==> src/rtl/alu_pkg.sv <==
// rtl/alu_pkg.sv - shared ALU compare constants and FSM state encoding
package alu_pkg;

  typedef enum logic [1:0] {
    ST_IDLE    = 2'd0,
    ST_COMPARE = 2'd1,
    ST_DONE    = 2'd2
  } state_t;

  localparam logic [31:0] SLT_TRUE  = 32'h0000_0001;
  localparam logic [31:0] SLT_FALSE = 32'h0000_0000;

endpackage

==> src/rtl/slt_serial_32bit_if.sv <==
// rtl/slt_serial_32bit_if.sv - start/busy/done operand and result bundle
interface slt_serial_32bit_if #(
  parameter int WIDTH = 32
);

  logic             start;
  logic [WIDTH-1:0] value1;
  logic [WIDTH-1:0] value2;
  logic             is_signed;
  logic             busy;
  logic             done;
  logic [WIDTH-1:0] slt;
  logic             equal;

  modport master (
    output start, value1, value2, is_signed,
    input  busy, done, slt, equal
  );

  modport slave (
    input  start, value1, value2, is_signed,
    output busy, done, slt, equal
  );

endinterface

==> src/rtl/slt_serial_32bit_digit_cmp.sv <==
// rtl/slt_serial_32bit_digit_cmp.sv - combinational unsigned compare of one digit
module slt_digit_cmp #(
  parameter int DIGIT = 4
) (
  input  logic [DIGIT-1:0] a,
  input  logic [DIGIT-1:0] b,
  output logic             lt,
  output logic             eq
);

  assign lt = (a < b);
  assign eq = (a == b);

endmodule

==> src/rtl/slt_serial_32bit.sv <==
// rtl/slt_serial_32bit.sv - digit-serial MSB-first set-less-than unit
module slt_serial_32bit
  import alu_pkg::*;
#(
  parameter int WIDTH = 32,
  parameter int DIGIT = 4
) (
  input  logic              clk,
  input  logic              rst_n,
  slt_serial_32bit_if.slave bus
);

  localparam int NDIG = WIDTH / DIGIT;
  localparam int CW   = (NDIG > 1) ? $clog2(NDIG) : 1;

  state_t           state, state_n;
  logic [WIDTH-1:0] a_sh, b_sh;
  logic [CW-1:0]    cnt;
  logic [WIDTH-1:0] slt_q;
  logic             equal_q;
  logic             dig_lt, dig_eq;

  slt_digit_cmp #(.DIGIT(DIGIT)) u_cmp (
    .a  (a_sh[WIDTH-1 -: DIGIT]),
    .b  (b_sh[WIDTH-1 -: DIGIT]),
    .lt (dig_lt),
    .eq (dig_eq)
  );

  always_comb begin
    state_n = state;
    case (state)
      ST_IDLE:    if (bus.start) state_n = ST_COMPARE;
      ST_COMPARE: if (!dig_eq || cnt == '0) state_n = ST_DONE;
      ST_DONE:    state_n = ST_IDLE;
      default:    state_n = ST_IDLE;
    endcase
  end

  always_ff @(posedge clk or negedge rst_n) begin
    if (!rst_n) state <= ST_IDLE;
    else        state <= state_n;
  end

  // Flipping the sign bit maps two's complement onto offset binary, so the
  // unsigned digit scan orders signed operands correctly.
  always_ff @(posedge clk or negedge rst_n) begin
    if (!rst_n) begin
      a_sh    <= '0;
      b_sh    <= '0;
      cnt     <= '0;
      slt_q   <= '0;
      equal_q <= 1'b0;
    end else begin
      case (state)
        ST_IDLE: begin
          if (bus.start) begin
            a_sh <= {bus.value1[WIDTH-1] ^ bus.is_signed, bus.value1[WIDTH-2:0]};
            b_sh <= {bus.value2[WIDTH-1] ^ bus.is_signed, bus.value2[WIDTH-2:0]};
            cnt  <= CW'(NDIG - 1);
          end
        end
        ST_COMPARE: begin
          if (!dig_eq) begin
            slt_q   <= dig_lt ? WIDTH'(SLT_TRUE) : WIDTH'(SLT_FALSE);
            equal_q <= 1'b0;
          end else if (cnt == '0) begin
            slt_q   <= WIDTH'(SLT_FALSE);
            equal_q <= 1'b1;
          end else begin
            a_sh <= a_sh << DIGIT;
            b_sh <= b_sh << DIGIT;
            cnt  <= cnt - 1'b1;
          end
        end
        default: ;
      endcase
    end
  end

  assign bus.busy  = (state == ST_COMPARE);
  assign bus.done  = (state == ST_DONE);
  assign bus.slt   = slt_q;
  assign bus.equal = equal_q;

endmodule

==> src/flat_wrapper.sv <==
// flat-port wrapper written by rule: the top's interface ports become plain ports
module slt_serial_32bit_flat import alu_pkg::*;
#(
  parameter int WIDTH = 32,
  parameter int DIGIT = 4
)
  (clk, rst_n, bus_start, bus_value1, bus_value2, bus_is_signed, bus_busy, bus_done, bus_slt, bus_equal);
  slt_serial_32bit_if #(.WIDTH(WIDTH)) bus_i ();
  input  logic clk;
  input  logic rst_n;
  input wire logic [$bits(bus_i.start)-1:0] bus_start;
  input wire logic [$bits(bus_i.value1)-1:0] bus_value1;
  input wire logic [$bits(bus_i.value2)-1:0] bus_value2;
  input wire logic [$bits(bus_i.is_signed)-1:0] bus_is_signed;
  output wire logic [$bits(bus_i.busy)-1:0] bus_busy;
  output wire logic [$bits(bus_i.done)-1:0] bus_done;
  output wire logic [$bits(bus_i.slt)-1:0] bus_slt;
  output wire logic [$bits(bus_i.equal)-1:0] bus_equal;
  assign bus_i.start = bus_start;
  assign bus_i.value1 = bus_value1;
  assign bus_i.value2 = bus_value2;
  assign bus_i.is_signed = bus_is_signed;
  assign bus_busy = bus_i.busy;
  assign bus_done = bus_i.done;
  assign bus_slt = bus_i.slt;
  assign bus_equal = bus_i.equal;
  slt_serial_32bit #(.WIDTH(WIDTH), .DIGIT(DIGIT)) u_core (.clk(clk), .rst_n(rst_n), .bus(bus_i));
endmodule
==> config.mk <==
export PLATFORM = asap7
export DESIGN_NAME = slt_serial_32bit_flat
export DESIGN_NICKNAME = d
export VERILOG_FILES = /design/src/rtl/alu_pkg.sv /design/src/rtl/slt_serial_32bit_if.sv /design/src/rtl/slt_serial_32bit_digit_cmp.sv /design/src/rtl/slt_serial_32bit.sv /design/src/flat_wrapper.sv
export SDC_FILE = /design/constraint.sdc
export NUM_CORES = 1
export LEC_CHECK = 0
export ABC_CLOCK_PERIOD_IN_PS = 340
export BUFFER_PORTS_ARGS = -buffer_cell BUFx2_ASAP7_75t_R
export CORE_UTILIZATION = 55
export CORNER = TC
export CTS_CLUSTER_DIAMETER = 25
export DETAILED_ROUTE_END_ITERATION = 7
export PLACE_DENSITY = 0.82
export RECOVER_POWER = 25
export SYNTH_ARGS = -nofsm -noshare
export SYNTH_HDL_FRONTEND = slang
export SYNTH_SLANG_ARGS = --single-unit
==> constraint.sdc <==
# times in ps, capacitances in fF
create_clock -name clk -period 340 [get_ports clk]
set_input_delay 0 -clock clk [delete_from_list [all_inputs] [get_ports clk]]
set_output_delay 0 -clock clk [all_outputs]
set_load 2 [all_outputs]
==> Word level (Yosys, flattened, before mapping) <==
Index checks and enable logic that the tools add are counted.
{ "classes": {"add_sub_neg": 1, "order_cmp": 1, "eq_ne": 8, "mux": 20, "bitwise": 2, "reduce_logical": 8} }
{ "ops": {"columns": ["op", "n"], "rows": [
  ["32-bit two-way mux", 8],
  ["32-bit one-hot mux with 2 select lines", 2],
  ["3-bit two-way mux", 3],
  ["2-bit != test, second input constant", 3],
  ["3-bit one-hot mux with 2 select lines", 1],
  ["4-bit equality test", 1],
  ["4-bit less-than comparator", 1],
  ["2-bit two-way mux", 2],
  ["2-bit by 1-bit != test with 1-bit output, second input constant", 2],
  ["2-bit one-hot mux with 2 select lines", 1],
  ["2-bit AND reduction", 2],
  ["4-bit AND reduction", 1],
  ["3-bit zero test", 1],
  ["1-bit two-way mux", 3],
  ["3-bit by 1-bit subtractor with 3-bit output, second input constant", 1],
  ["2-bit by 1-bit equality test with 1-bit output, second input constant", 1],
  ["2-bit equality test, second input constant", 1],
  ["2-bit zero test", 1],
  ["2-bit nonzero test", 1],
  ["1-bit XOR", 2],
  ["1-bit zero test", 1],
  ["1-bit logical OR", 1]
]} }
{ "totals": {"register_bits": 102, "input_bits": 68, "output_inout_bits": 35, "elab_cells": 46} }

==> Longest topological paths before layout <==
Gate-level depths: netlist of run 1.
{ "depth": {"ltp_word": 5, "depth_mapped": 9, "mapped_depth_nobuf": 7} }

==> Hierarchy <==
From an unflattened synthesis of run 1, not the netlist that was laid out.
{ "unflattened": {"cells_unflattened": 495, "hier_area_um2": 63.598} }
{ "modules_own_cells": {"columns": ["module", "instances", "cells_each", "area_per_inst_um2", "seq_area_each_um2"], "rows": [
  ["slt_serial_32bit", 1, 480, 61.980, 26.915],
  ["slt_digit_cmp", 1, 15, 1.618, 0.000]
]} }

==> Worst setup path after synthesis of run 1 <==
OpenSTA, ideal clock, no wires.
{ "synth_timing": {"path_kind": "register to register", "from": "register u_core.b_sh[31]", "to": "register u_core.a_sh[4]", "setup_ps": 25.8, "arrival_ps": 265.6, "required_time_ps": 314.2, "slack_ps": 48.6, "stages_incl_launch_ff": 9, "n_path_buf": 2, "period_less_slack_ps": 291.4, "cell_sequence": "DFFASRHQNx1 XNOR2x2 AND5x2 AOI21x1 INVx2 BUFx6f BUFx4f OA211x2 AOI21x1"} }
{ "synth_via": {"elab_chain_cells": 3} }
{ "synth_rtl": {"columns": ["element", "line", "source"], "rows": [
  ["from (decl)", "slt_serial_32bit.sv:17", "logic [WIDTH-1:0] a_sh, b_sh;"],
  ["from (signal assigned)", "slt_serial_32bit.sv:59", "b_sh <= {bus.value2[WIDTH-1] ^ bus.is_signed, bus.value2[WIDTH-2:0]};"],
  ["from (signal assigned)", "slt_serial_32bit.sv:72", "b_sh <= b_sh << DIGIT;"],
  ["4-bit equality test", "slt_serial_32bit_digit_cmp.sv:12", "assign eq = (a == b);"],
  ["2-bit by 1-bit != test with 1-bit output (no source line)", null, null],
  ["4-bit AND reduction (no source line)", null, null],
  ["to (signal assigned)", "slt_serial_32bit.sv:58", "a_sh <= {bus.value1[WIDTH-1] ^ bus.is_signed, bus.value1[WIDTH-2:0]};"],
  ["to (signal assigned)", "slt_serial_32bit.sv:71", "a_sh <= a_sh << DIGIT;"],
  ["to (decl)", "slt_serial_32bit.sv:17", null]
]} }
No other way between the ends.
A chain may end at the register's enable or synchronous reset.

==> Worst setup path in the final report of run 1 <==
{ "layout_timing": {"from": "register u_core.state[0]", "to": "register u_core.a_sh[17]"} }
{ "layout_via": {"elab_chain_cells": 3, "word_cells_on_any_way": 8, "classes_between": "4 x eq/ne; 1 x mux; 3 x reduce/logical"} }
{ "layout_rtl": {"columns": ["element", "line", "source"], "rows": [
  ["from (decl)", "slt_serial_32bit.sv:16", "state_t state, state_n;"],
  ["from (signal assigned)", "slt_serial_32bit.sv:42", "else state <= state_n;"],
  ["2-bit by 1-bit equality test with 1-bit output or 2-bit zero test (tied branches)", "slt_serial_32bit.sv:55", "case (state)"],
  ["2-bit by 1-bit != test with 1-bit output (no source line), or another cell as far along", null, null],
  ["4-bit AND reduction (no source line)", null, null]
]} }
Parallel ways exist; a longest one is shown, timed or not.

==> results.sh, run 1 <==
export IMPL_crit_start="u_core.state[0]"
export IMPL_via_per_inst=6.25
export IMPL_cp_data_arrival_time_ps=368
export IMPL_num_rows=36
export IMPL_drv_slew=0
export IMPL_maxCapViolations=0
export IMPL_io_buffer_count=71
export IMPL_cts_tree="built"
export IMPL_core_area_um2=97.1
export IMPL_min_path_cells=4
export IMPL_peakVddDrop_mv=13.3
export IMPL_max_freq_mhz=3060
export IMPL_gp_congestion=0.519
export IMPL_r2r_end="u_core.a_sh[17]"
export IMPL_yosysWarnings=1
export IMPL_drive_gt1_share_pct=47.4
export IMPL_end_kind="flip-flop"
export IMPL_tightest_slew_ps=228
export IMPL_synth_top_cell_by_area="DFFASRHQNx1"
export IMPL_use_m3_pct=20.5
export IMPL_relSlewSlack_pct=28.6
export IMPL_grt_pass1_wl_mm=1.90
export IMPL_dr_total_vias=4442
export IMPL_rsz0062_at_grt="no"
export IMPL_dp_cells=557
export IMPL_finalSetupViolCount=0
export IMPL_grt_util_m2_pct=20.7
export IMPL_first_pass_iters=4
export IMPL_cp_required_ps=381
export IMPL_m4_usage_pct=3.01
export IMPL_power_density_nw_per_um2=16200
export IMPL_insertion_delay_ps=64
export IMPL_drt_iter0_drc=165
export IMPL_synthTopCellsByArea="DFFASRHQNx1 49%, OA211x2 12%, AOI21x1 12%, NAND2x1 9.2%, BUFx2 7.2%"
export IMPL_skew_ps=6.20
export IMPL_die_height_um=12.0
export IMPL_cp_max_fo=121
export IMPL_final_min_clock_period_ps=327
export IMPL_yosysTopAreaCellShare_pct=48.6
export IMPL_synth_area_um2=55.4
export IMPL_cts_hold_buf=116
export IMPL_antenna_cells=0
export IMPL_cts_setup_buffers=0
export IMPL_die_width_um=12.0
export IMPL_antenna_left=0
export IMPL_path_clk_slew_ps=33
export IMPL_syn2layout_area_growth_pct=35.3
export IMPL_cts_max_level=3
export IMPL_layout_cells_non_filler=711
export IMPL_final_period_utilization_pct=96.2
export IMPL_tns_ps=0
export IMPL_crit_path_start_kind="flip-flop"
export IMPL_final_nets=702
export IMPL_cts_sinks=71
export IMPL_power_mw=1.21
export IMPL_die_area_um2=145
export IMPL_hpwl_um=723
export IMPL_drc=0
export IMPL_post_cts_resized=0
export IMPL_syn_area_per_cell_um2=0.151
export IMPL_grt_overflow=0
export IMPL_clockBufferDepth=2
export IMPL_critical_path_class="flip-flop to flip-flop"
export IMPL_syn_inst=366
export IMPL_rrSetupSlack_ps=13
export IMPL_start_util_pct=57.1
export IMPL_gr_max_usage_layer="M2"
export IMPL_numCtsBuffers=9
export IMPL_yosysSeqAreaShare_pct=48.6
export IMPL_cts_root_buf="BUFx2"
export IMPL_track_usage_pct=9.86
export IMPL_outcome="finished clean"
export IMPL_p_leak_nw=49.9
export IMPL_worstRegToRegCells=5
export IMPL_io_pins=103
export IMPL_yosys_register_bits=71
export IMPL_multi_input_area_um2=23.0
export IMPL_seq_area_um2=26.9
export IMPL_wl_per_cell_um=1.66
export IMPL_grt_pass1_vias=4232
export IMPL_grt_max_degree=122
export IMPL_wirelength_mm=1.18
export IMPL_synth_cell_types=25
export IMPL_hold_path_class="input pin to flip-flop"
export IMPL_reg2reg_from="u_core.state[0]"
export IMPL_finalHoldViolations=0
export IMPL_fillCellCount=471
export IMPL_crit_end="u_core.a_sh[17]"
## metal layers
layer	wire length, um	part of all wire [%]	vias up
M6	0	0	0
M2	382	32	2373
M7	0	0	-
M1	-	-	1665
M5	61	5.2	2
M4	119	10	74
M3	615	52	328
## report_power, final
group          switching [mW]  leakage, nW  internal (mW)
clock                  0.0839         1.84         0.0731
sequential             0.0960         13.1          0.424
combinational           0.291         35.0          0.245
total                   0.471         49.9          0.742
## how the worst min path moves through the flow
stage	to	slack, ps	startpoint
finish	u_core.cnt[2]	5	bus_start
global route	u_core.a_sh[31]	0.5	bus_value1[31]
CTS	u_core.a_sh[9]	-25	bus_value1[9]
detailed placement	u_core.bus.slt[0]	32	rst_n
global placement	u_core.bus.equal	34	rst_n
floorplan	u_core.a_sh[0]	-21	rst_n
## registers in the layout (all words and copies together) (netlist names)
register          cells
u_core.cnt            3
u_core.state          2
u_core.bus.equal      1
u_core.a_sh          32
u_core.bus.slt        1
u_core.b_sh          32
## area by class of cell
class | count | area share [%]
tie | 102 | 5.95
timing repair buffer | 215 | 21.2
clock inverter | 1 | 0.117
clock buffer | 15 | 1.98
sequential | 71 | 35.9
inverter | 22 | 1.32
multi-input combinational | 213 | 30.7
tap | 72 | 2.80
## Yosys cell counts, drive strengths merged
cell type   n
INV        22
XOR2        1
AO221       1
NAND2      58
AOI221      1
AOI21      56
XNOR2       5
TIELO       1
AND4        1
NAND3       1
AND3        9
OA211      57
NOR2        2
DFFASRHQN  71
BUF        58
TIEHI       1
AOI22       1
AO21       10
OAI21       1
AND5        1
OA21        6
OR3         2
## per-stage QoR
stage          util (%)  instance area (um2)  worst slack (ps)  hold WS [ps]
6_report           77.2                 75.0              12.9          4.88
5_1_grt            77.2                 75.0              11.4         0.527
4_1_cts            75.6                 73.4              28.8         -25.0
3_5_place_dp       65.3                 63.4              32.4          32.4
3_3_place_gp       65.3                 63.4              35.6          33.6
2_1_floorplan         -                 59.8              48.6         -21.2
## kinds of logic after synthesis
logic type | count (synthesis) | synth area share, %
compound gates | 133 | 27.6
xor+xnor | 6 | 1.74
buf+inv | 80 | 9.76
flops | 71 | 48.6
other cells | 2 | 0.158
simple gates | 74 | 12.2
## worst max-delay path: stages (launching register included)
cell	delay, ps
DFFASRHQNx1	66
INVx1	24
NAND2x1	19
BUFx10	41
OA211x2	75
AOI21x1	15
## cells in the final DEF (no fill, tap or decap)
| cell type | n |
|---|---|
| AO221x1 | 1 |
| OAI21x1 | 1 |
| NAND3x1 | 1 |
| INVx2 | 2 |
| AOI221x1 | 1 |
| AO21x1 | 10 |
| INVx1 | 20 |
| INVx4 | 1 |
| AND5x2 | 1 |
| OR3x1 | 2 |
| NOR2x1 | 2 |
| TIELOx1 | 31 |
| XOR2x2 | 1 |
| AND4x1 | 1 |
| NAND2x1 | 58 |
| OA211x2 | 57 |
| DFFASRHQNx1 | 71 |
| AND3x1 | 9 |
| BUFx10 | 4 |
| BUFx2 | 222 |
| AOI22x1 | 1 |
| OA21x2 | 6 |
| TIEHIx1 | 71 |
| BUFx3 | 3 |
| BUFx6f | 1 |
| AOI21x1 | 56 |
| XNOR2x2 | 5 |
(Power assumes the default switching activity.)
==> inputs of run 2 (changes only) <==
--- a/config.mk
+++ b/config.mk
@@ -11,7 +11,7 @@
 export CORNER = TC
 export CTS_CLUSTER_DIAMETER = 25
 export DETAILED_ROUTE_END_ITERATION = 7
-export PLACE_DENSITY = 0.82
+export PLACE_DENSITY = 0.9
 export RECOVER_POWER = 25
 export SYNTH_ARGS = -nofsm -noshare
 export SYNTH_HDL_FRONTEND = slang
==> run 2 against run 1 <==
  * The flow now finishes with violations (setup timing)
  * Final area rose by 0.76%
  * Utilization up 0.59 points
  * Sequential power is essentially flat
  * Routed wire length is 2.5% higher
  * Non-clock buffer count up 5
  * Register-to-register slack worse by 22 ps
  * Clock-buffer cell count decreased by 2
  * Critical path type unchanged
==> results.sh, run 2 (synthesis gave the netlist of run 1 again) <==
export IMPL_outcome="finished with violations"
export IMPL_gp_congestion=0.514
export IMPL_grt_util_m2_pct=20.3
export IMPL_dp_cells=558
export IMPL_p_clk_share_pct=13.4
export IMPL_drc=0
export IMPL_tightest_slew_ps=254
export IMPL_mostFrequentLayoutCells="222 x BUFx2, 71 x DFFASRHQNx1, 71 x TIEHIx1, 58 x NAND2x1, 57 x OA211x2"
export IMPL_crit_start="u_core.cnt[0]"
export IMPL_grt_overflow=0
export IMPL_via_per_inst=6.21
export IMPL_syn2layout_area_growth_pct=36.3
export IMPL_wirelength_mm=1.21
export IMPL_peakVddDrop_mv=14.1
export IMPL_io_pins=103
export IMPL_die_area_um2=145
export IMPL_dr_total_vias=4445
export IMPL_io_buffer_count=71
export IMPL_grt_pass1_vias=4188
export IMPL_m4_usage_pct=2.96
export IMPL_core_area_um2=97.1
export IMPL_rsz0062_at_grt="no"
export IMPL_layout_cells_non_filler=716
export IMPL_skew_ps=6.55
export IMPL_cp_required_ps=381
export IMPL_use_m3_pct=21.0
export IMPL_gr_max_usage_layer="M3"
export IMPL_die_width_um=12.0
export IMPL_p_seq_share_pct=42.0
export IMPL_cts_tree="built"
export IMPL_critical_path_class="flip-flop to flip-flop"
export IMPL_final_nets=707
export IMPL_cts_sinks=71
export IMPL_start_util_pct=57.1
export IMPL_cts_root_buf="BUFx2"
export IMPL_relSlewSlack_pct=20.5
export IMPL_cts_max_level=3
export IMPL_antenna_left=0
export IMPL_reg_top3="u_core.a_sh: 32 flops, u_core.b_sh: 32 flops, u_core.cnt: 3 flops"
export IMPL_pwr_share_comb_pct=44.5
export IMPL_die_height_um=12.0
export IMPL_internal_power_mw=0.754
export IMPL_crit_path_start_kind="flip-flop"
export IMPL_final_setup_worst_slack_ps=-9.23
export IMPL_drv_slew=0
export IMPL_power_density_nw_per_um2=16400
export IMPL_hp_start="bus_value1[31]"
export IMPL_final_period_utilization_pct=103
export IMPL_p_leak_nw=50.7
export IMPL_p_switching_mw=0.482
export IMPL_grt_max_degree=122
export IMPL_finalSetupViolCount=16
export IMPL_switching_share_pct=39.0
export IMPL_reg2reg_from="u_core.cnt[0]"
export IMPL_cp_data_arrival_time_ps=390
export IMPL_wl_per_cell_um=1.69
export IMPL_failed_checks="setup timing"
export IMPL_end_kind="flip-flop"
export IMPL_maxCapViolations=0
export IMPL_drt_iter0_drc=215
export IMPL_clockBufferDepth=2
export IMPL_path_clk_slew_ps=38
export IMPL_power_mw=1.24
export IMPL_finalHoldViolations=0
export IMPL_numCtsBuffers=9
export IMPL_final_min_clock_period_ps=349
export IMPL_hold_path_class="input pin to flip-flop"
export IMPL_hold_ws_ps=3.93
export IMPL_grt_pass1_wl_mm=1.90
export IMPL_insertion_delay_ps=65
export IMPL_drive_gt1_share_pct=47.8
export IMPL_hpwl_um=725
export IMPL_track_usage_pct=9.90
export IMPL_antenna_cells=0
export IMPL_max_freq_mhz=2860
export IMPL_first_pass_iters=4
export IMPL_cp_max_fo=65
export IMPL_num_rows=36
export IMPL_final_common_cell="BUFx2"
run 2: cell types whose count changed in the layout (fill, tap and decap cells not counted), sizes merged:
cell	previous run	this run
BUF	230	233
INV	23	25
run 2: area by class of cell:
cell class,count,area (um2)
well taps,72,2.10
fillers,413,21.6
clock inverters,3,0.248
inverters,22,0.991
repair buffers,220,16.4
tie cells,102,4.46
multi-input cells,213,23.0
flip-flops and latches,71,26.9
clock buffers,13,1.44
run 2: power groups by stage:
stage | logic, mW | registers (mW) | clock network (mW)
after global routing | 0.572 | 0.526 | 0.173
final | 0.550 | 0.520 | 0.166
after global placement | 0.494 | 0.523 | 0
after floorplan | 0.466 | 0.513 | 0
after detailed placement | 0.505 | 0.527 | 0
after CTS | 0.533 | 0.518 | 0.166
run 2: path summary, 6_finish.rpt:
path,cells past startpoint,slack (ps),endpoint
worst max-delay path,5,-9,u_core.b_sh[7]
worst min-delay path,4,4,u_core.a_sh[31]
max in group asynchronous,6,263,u_core.state[1]
worst max register to register,5,-9,u_core.b_sh[7]
worst min register to register,1,54,u_core.b_sh[12]
min in group asynchronous,5,20,u_core.b_sh[17]
run 2: timing repair:
| item | CTS | global route |
|---|---|---|
| gates resized for setup | 0 | 0 |
| hold endpoints to repair | 102 | 13 |
| hold buffers | 117 | 24 |
| endpoints found under the setup margin | 0 | 5 |
| setup buffers | 0 | 1 |
run 2: routing by layer:
metal  up-vias  routed length [um]  part of all wire (%)
M3         338                 648                    54
M6           0                   0                     0
M4          72                 127                    11
M7           -                   0                     0
M5           0                  64                   5.3
M2        2360                 367                    30
M1        1675                   -                     -
run 2: per-stage QoR:
stage               TNS (ps)  area, um2  setup WS (ps)  util [%]
global route               0       75.5           1.65      77.8
global placement           0       63.6           31.0      65.5
CTS                        0       73.8           18.9      76.0
detailed placement         0       63.6           24.8      65.5
finish                 -62.8       75.5          -9.23      77.8
floorplan                  0       59.8           48.6         -
run 2: critical path, stage by stage, from the launching register on:
cell and delay [ps]:
DFFASRHQNx1 86, NAND3x1 37, AND5x2 50, AOI21x1 18
BUFx6f 33, AOI21x1 35
==> inputs of run 3 (changes only) <==
--- a/config.mk
+++ b/config.mk
@@ -7,7 +7,9 @@
 export LEC_CHECK = 0
 export ABC_CLOCK_PERIOD_IN_PS = 340
 export BUFFER_PORTS_ARGS = -buffer_cell BUFx2_ASAP7_75t_R
-export CORE_UTILIZATION = 55
+export CELL_PAD_IN_SITES_DETAIL_PLACEMENT = 1
+export CELL_PAD_IN_SITES_GLOBAL_PLACEMENT = 1
+export CORE_UTILIZATION = 44
 export CORNER = TC
 export CTS_CLUSTER_DIAMETER = 25
 export DETAILED_ROUTE_END_ITERATION = 7
==> run 3 against run 2 <==
  * The run now ends clean
  * Critical path depth unchanged
  * Worst hold slack got worse by 1.6 ps
  * Maximum frequency grew 7.2%
  * Sequential share of layout area up 0.28 points
  * Flip-flop and latch count is the same
  * Combinational power rose by 0.7%
  * Final area shrank 0.77%
  * First-iteration DRC count fell by 41%
  * Critical endpoint is now u_core.a_sh[10]
==> results.sh, run 3 (synthesis gave the netlist of run 1 again) <==
export IMPL_outcome="finished clean"
export IMPL_final_setup_worst_slack_ps=14.2
export IMPL_p_leak_nw=49.7
export IMPL_min_path_cells=5
export IMPL_cts_tree="built"
export IMPL_end_kind="flip-flop"
export IMPL_cp_required_ps=382
export IMPL_wl_per_cell_um=2.06
export IMPL_cts_root_buf="BUFx4"
export IMPL_crit_path_cell_trace="INVx1 > NAND2x1 > BUFx10 > OA211x2 > AOI21x1"
export IMPL_insertion_delay_ps=64
export IMPL_syn2layout_area_growth_pct=35.3
export IMPL_gp_congestion=0.509
export IMPL_start_util_pct=44.8
export IMPL_whs_endpoint="u_core.b_sh[2]"
export IMPL_slowest_delay_ps=75
export IMPL_reg2reg_from="u_core.state[0]"
export IMPL_antenna_left=0
export IMPL_final_common_cell="BUFx2"
export IMPL_skew_ps=5.62
export IMPL_worstRegToRegCells=5
export IMPL_crit_start="u_core.state[0]"
export IMPL_maxCapViolations=0
export IMPL_via_per_inst=6.32
export IMPL_reg_top3="u_core.a_sh: 32 flops, u_core.b_sh: 32 flops, u_core.cnt: 3 flops"
export IMPL_die_height_um=13.2
export IMPL_hp_start="bus_value2[2]"
export IMPL_die_area_um2=175
export IMPL_numCtsBuffers=9
export IMPL_grt_pass1_wl_mm=2.26
export IMPL_clockBufferDepth=2
export IMPL_wirelength_mm=1.46
export IMPL_final_period_utilization_pct=95.8
export IMPL_drc=0
export IMPL_r2r_end="u_core.a_sh[10]"
export IMPL_first_pass_iters=5
export IMPL_p_switching_mw=0.490
export IMPL_preCtsSetupSlack_ps=27.9
export IMPL_cts_sinks=71
export IMPL_mostFrequentLayoutCells="202 x BUFx2, 71 x DFFASRHQNx1, 71 x TIEHIx1, 58 x NAND2x1, 57 x OA211x2"
export IMPL_power_density_nw_per_um2=16700
export IMPL_relSlewSlack_pct=30.6
export IMPL_switching_share_pct=39.3
export IMPL_final_util_pct=60.6
export IMPL_post_cts_resized=0
export IMPL_cp_max_fo=121
export IMPL_grt_overflow=0
export IMPL_peakVddDrop_mv=15.9
export IMPL_rsz0062_at_grt="no"
export IMPL_path_clk_slew_ps=25
export IMPL_grt_max_degree=122
export IMPL_final_nets=695
export IMPL_io_buffer_count=71
export IMPL_cp_data_arrival_time_ps=368
export IMPL_p_seq_share_pct=42.0
export IMPL_tns_ps=0
export IMPL_num_rows=41
export IMPL_dr_total_vias=4496
export IMPL_rrSetupSlack_ps=14
export IMPL_final_min_clock_period_ps=326
export IMPL_drv_slew=0
export IMPL_die_width_um=13.2
export IMPL_tightest_slew_ps=222
export IMPL_crit_path_start_kind="flip-flop"
export IMPL_drt_iter0_drc=126
export IMPL_finalSetupViolCount=0
export IMPL_internal_power_mw=0.758
export IMPL_hold_path_class="input pin to flip-flop"
export IMPL_hold_ws_ps=2.32
export IMPL_critPathSlowestCell="OA211x2"
export IMPL_p_clk_share_pct=13.6
export IMPL_max_freq_mhz=3070
export IMPL_hpwl_um=795
export IMPL_pwr_share_comb_pct=44.4
export IMPL_core_area_um2=124
export IMPL_track_usage_pct=10.2
export IMPL_cts_max_level=3
export IMPL_drive_gt1_share_pct=46.6
export IMPL_antenna_cells=0
export IMPL_power_mw=1.25
export IMPL_grt_pass1_vias=4416
export IMPL_critical_path_class="flip-flop to flip-flop"
export IMPL_finalHoldViolations=0
export IMPL_io_pins=103
-- run 3: cell count changes in the layout (fill, tap and decap cells not counted), sizes merged --
cell | before | now
BUF | 233 | 221
INV | 25 | 22
-- run 3: worst max path at each step --
| stage | slack (ps) | endpoint | depth (start not counted) |
|---|---|---|---|
| 2_1_floorplan | 49 | u_core.a_sh[4] | 8 |
| 3_3_place_gp | 36 | u_core.a_sh[6] | 7 |
| 3_5_place_dp | 28 | u_core.cnt[0] | 6 |
| 4_1_cts | 26 | u_core.cnt[0] | 6 |
| 5_1_grt | 17 | u_core.cnt[0] | 6 |
| 6_report | 14 | u_core.a_sh[10] | 5 |
-- run 3: layout make-up --
| class | instances | area, um2 |
|---|---|---|
| inverters | 22 | 0.991 |
| well taps | 82 | 2.39 |
| tie cells | 102 | 4.46 |
| flip-flops and latches | 71 | 26.9 |
| fillers | 958 | 48.8 |
| clock buffers | 13 | 1.57 |
| multi-input cells | 213 | 23.0 |
| repair buffers | 208 | 15.6 |
-- run 3: per-layer routing --
metal | track usage (%) | part of all wire, % | vias to the layer above | routed length, um
M7 | 0 | 0 | - | 0
M6 | 0 | 0 | 0 | 0
M5 | 3.56 | 4.6 | 0 | 67
M4 | 3.34 | 7.7 | 69 | 113
M3 | 23.5 | 56 | 282 | 822
M2 | 19.0 | 32 | 2497 | 462
M1 | - | - | 1648 | -
-- run 3: worst max-delay path, delay by kind of cell, from the launching register on --
kind	cells	cell delay (ps)
compound gates	2	91
buf+inv	2	67
flops	1	64
simple gates	1	19
-- run 3: metrics by stage --
| step | instances | instance area (um2) |
|---|---|---|
| 2_1_floorplan | 466 | 59.8 |
| 3_3_place_gp | 569 | 64.0 |
| 3_5_place_dp | 569 | 64.0 |
| 4_1_cts | 700 | 74.2 |
| 5_1_grt | 711 | 75.0 |
| 6_report | 711 | 75.0 |
-- run 3: power by group through the flow --
| stage | Sequential (mW) | Combinational (mW) | Clock (mW) |
|---|---|---|---|
| after floorplan | 0.513 | 0.466 | 0 |
| after global placement | 0.523 | 0.504 | 0 |
| after detailed placement | 0.527 | 0.516 | 0 |
| after CTS | 0.519 | 0.540 | 0.165 |
| after global routing | 0.530 | 0.579 | 0.177 |
| final | 0.524 | 0.554 | 0.170 |
-- run 3: timing repair --
action,4_1_cts,5_1_grt
endpoints found under the hold margin,100,8
setup buffers,0,0
hold buffers,118,11
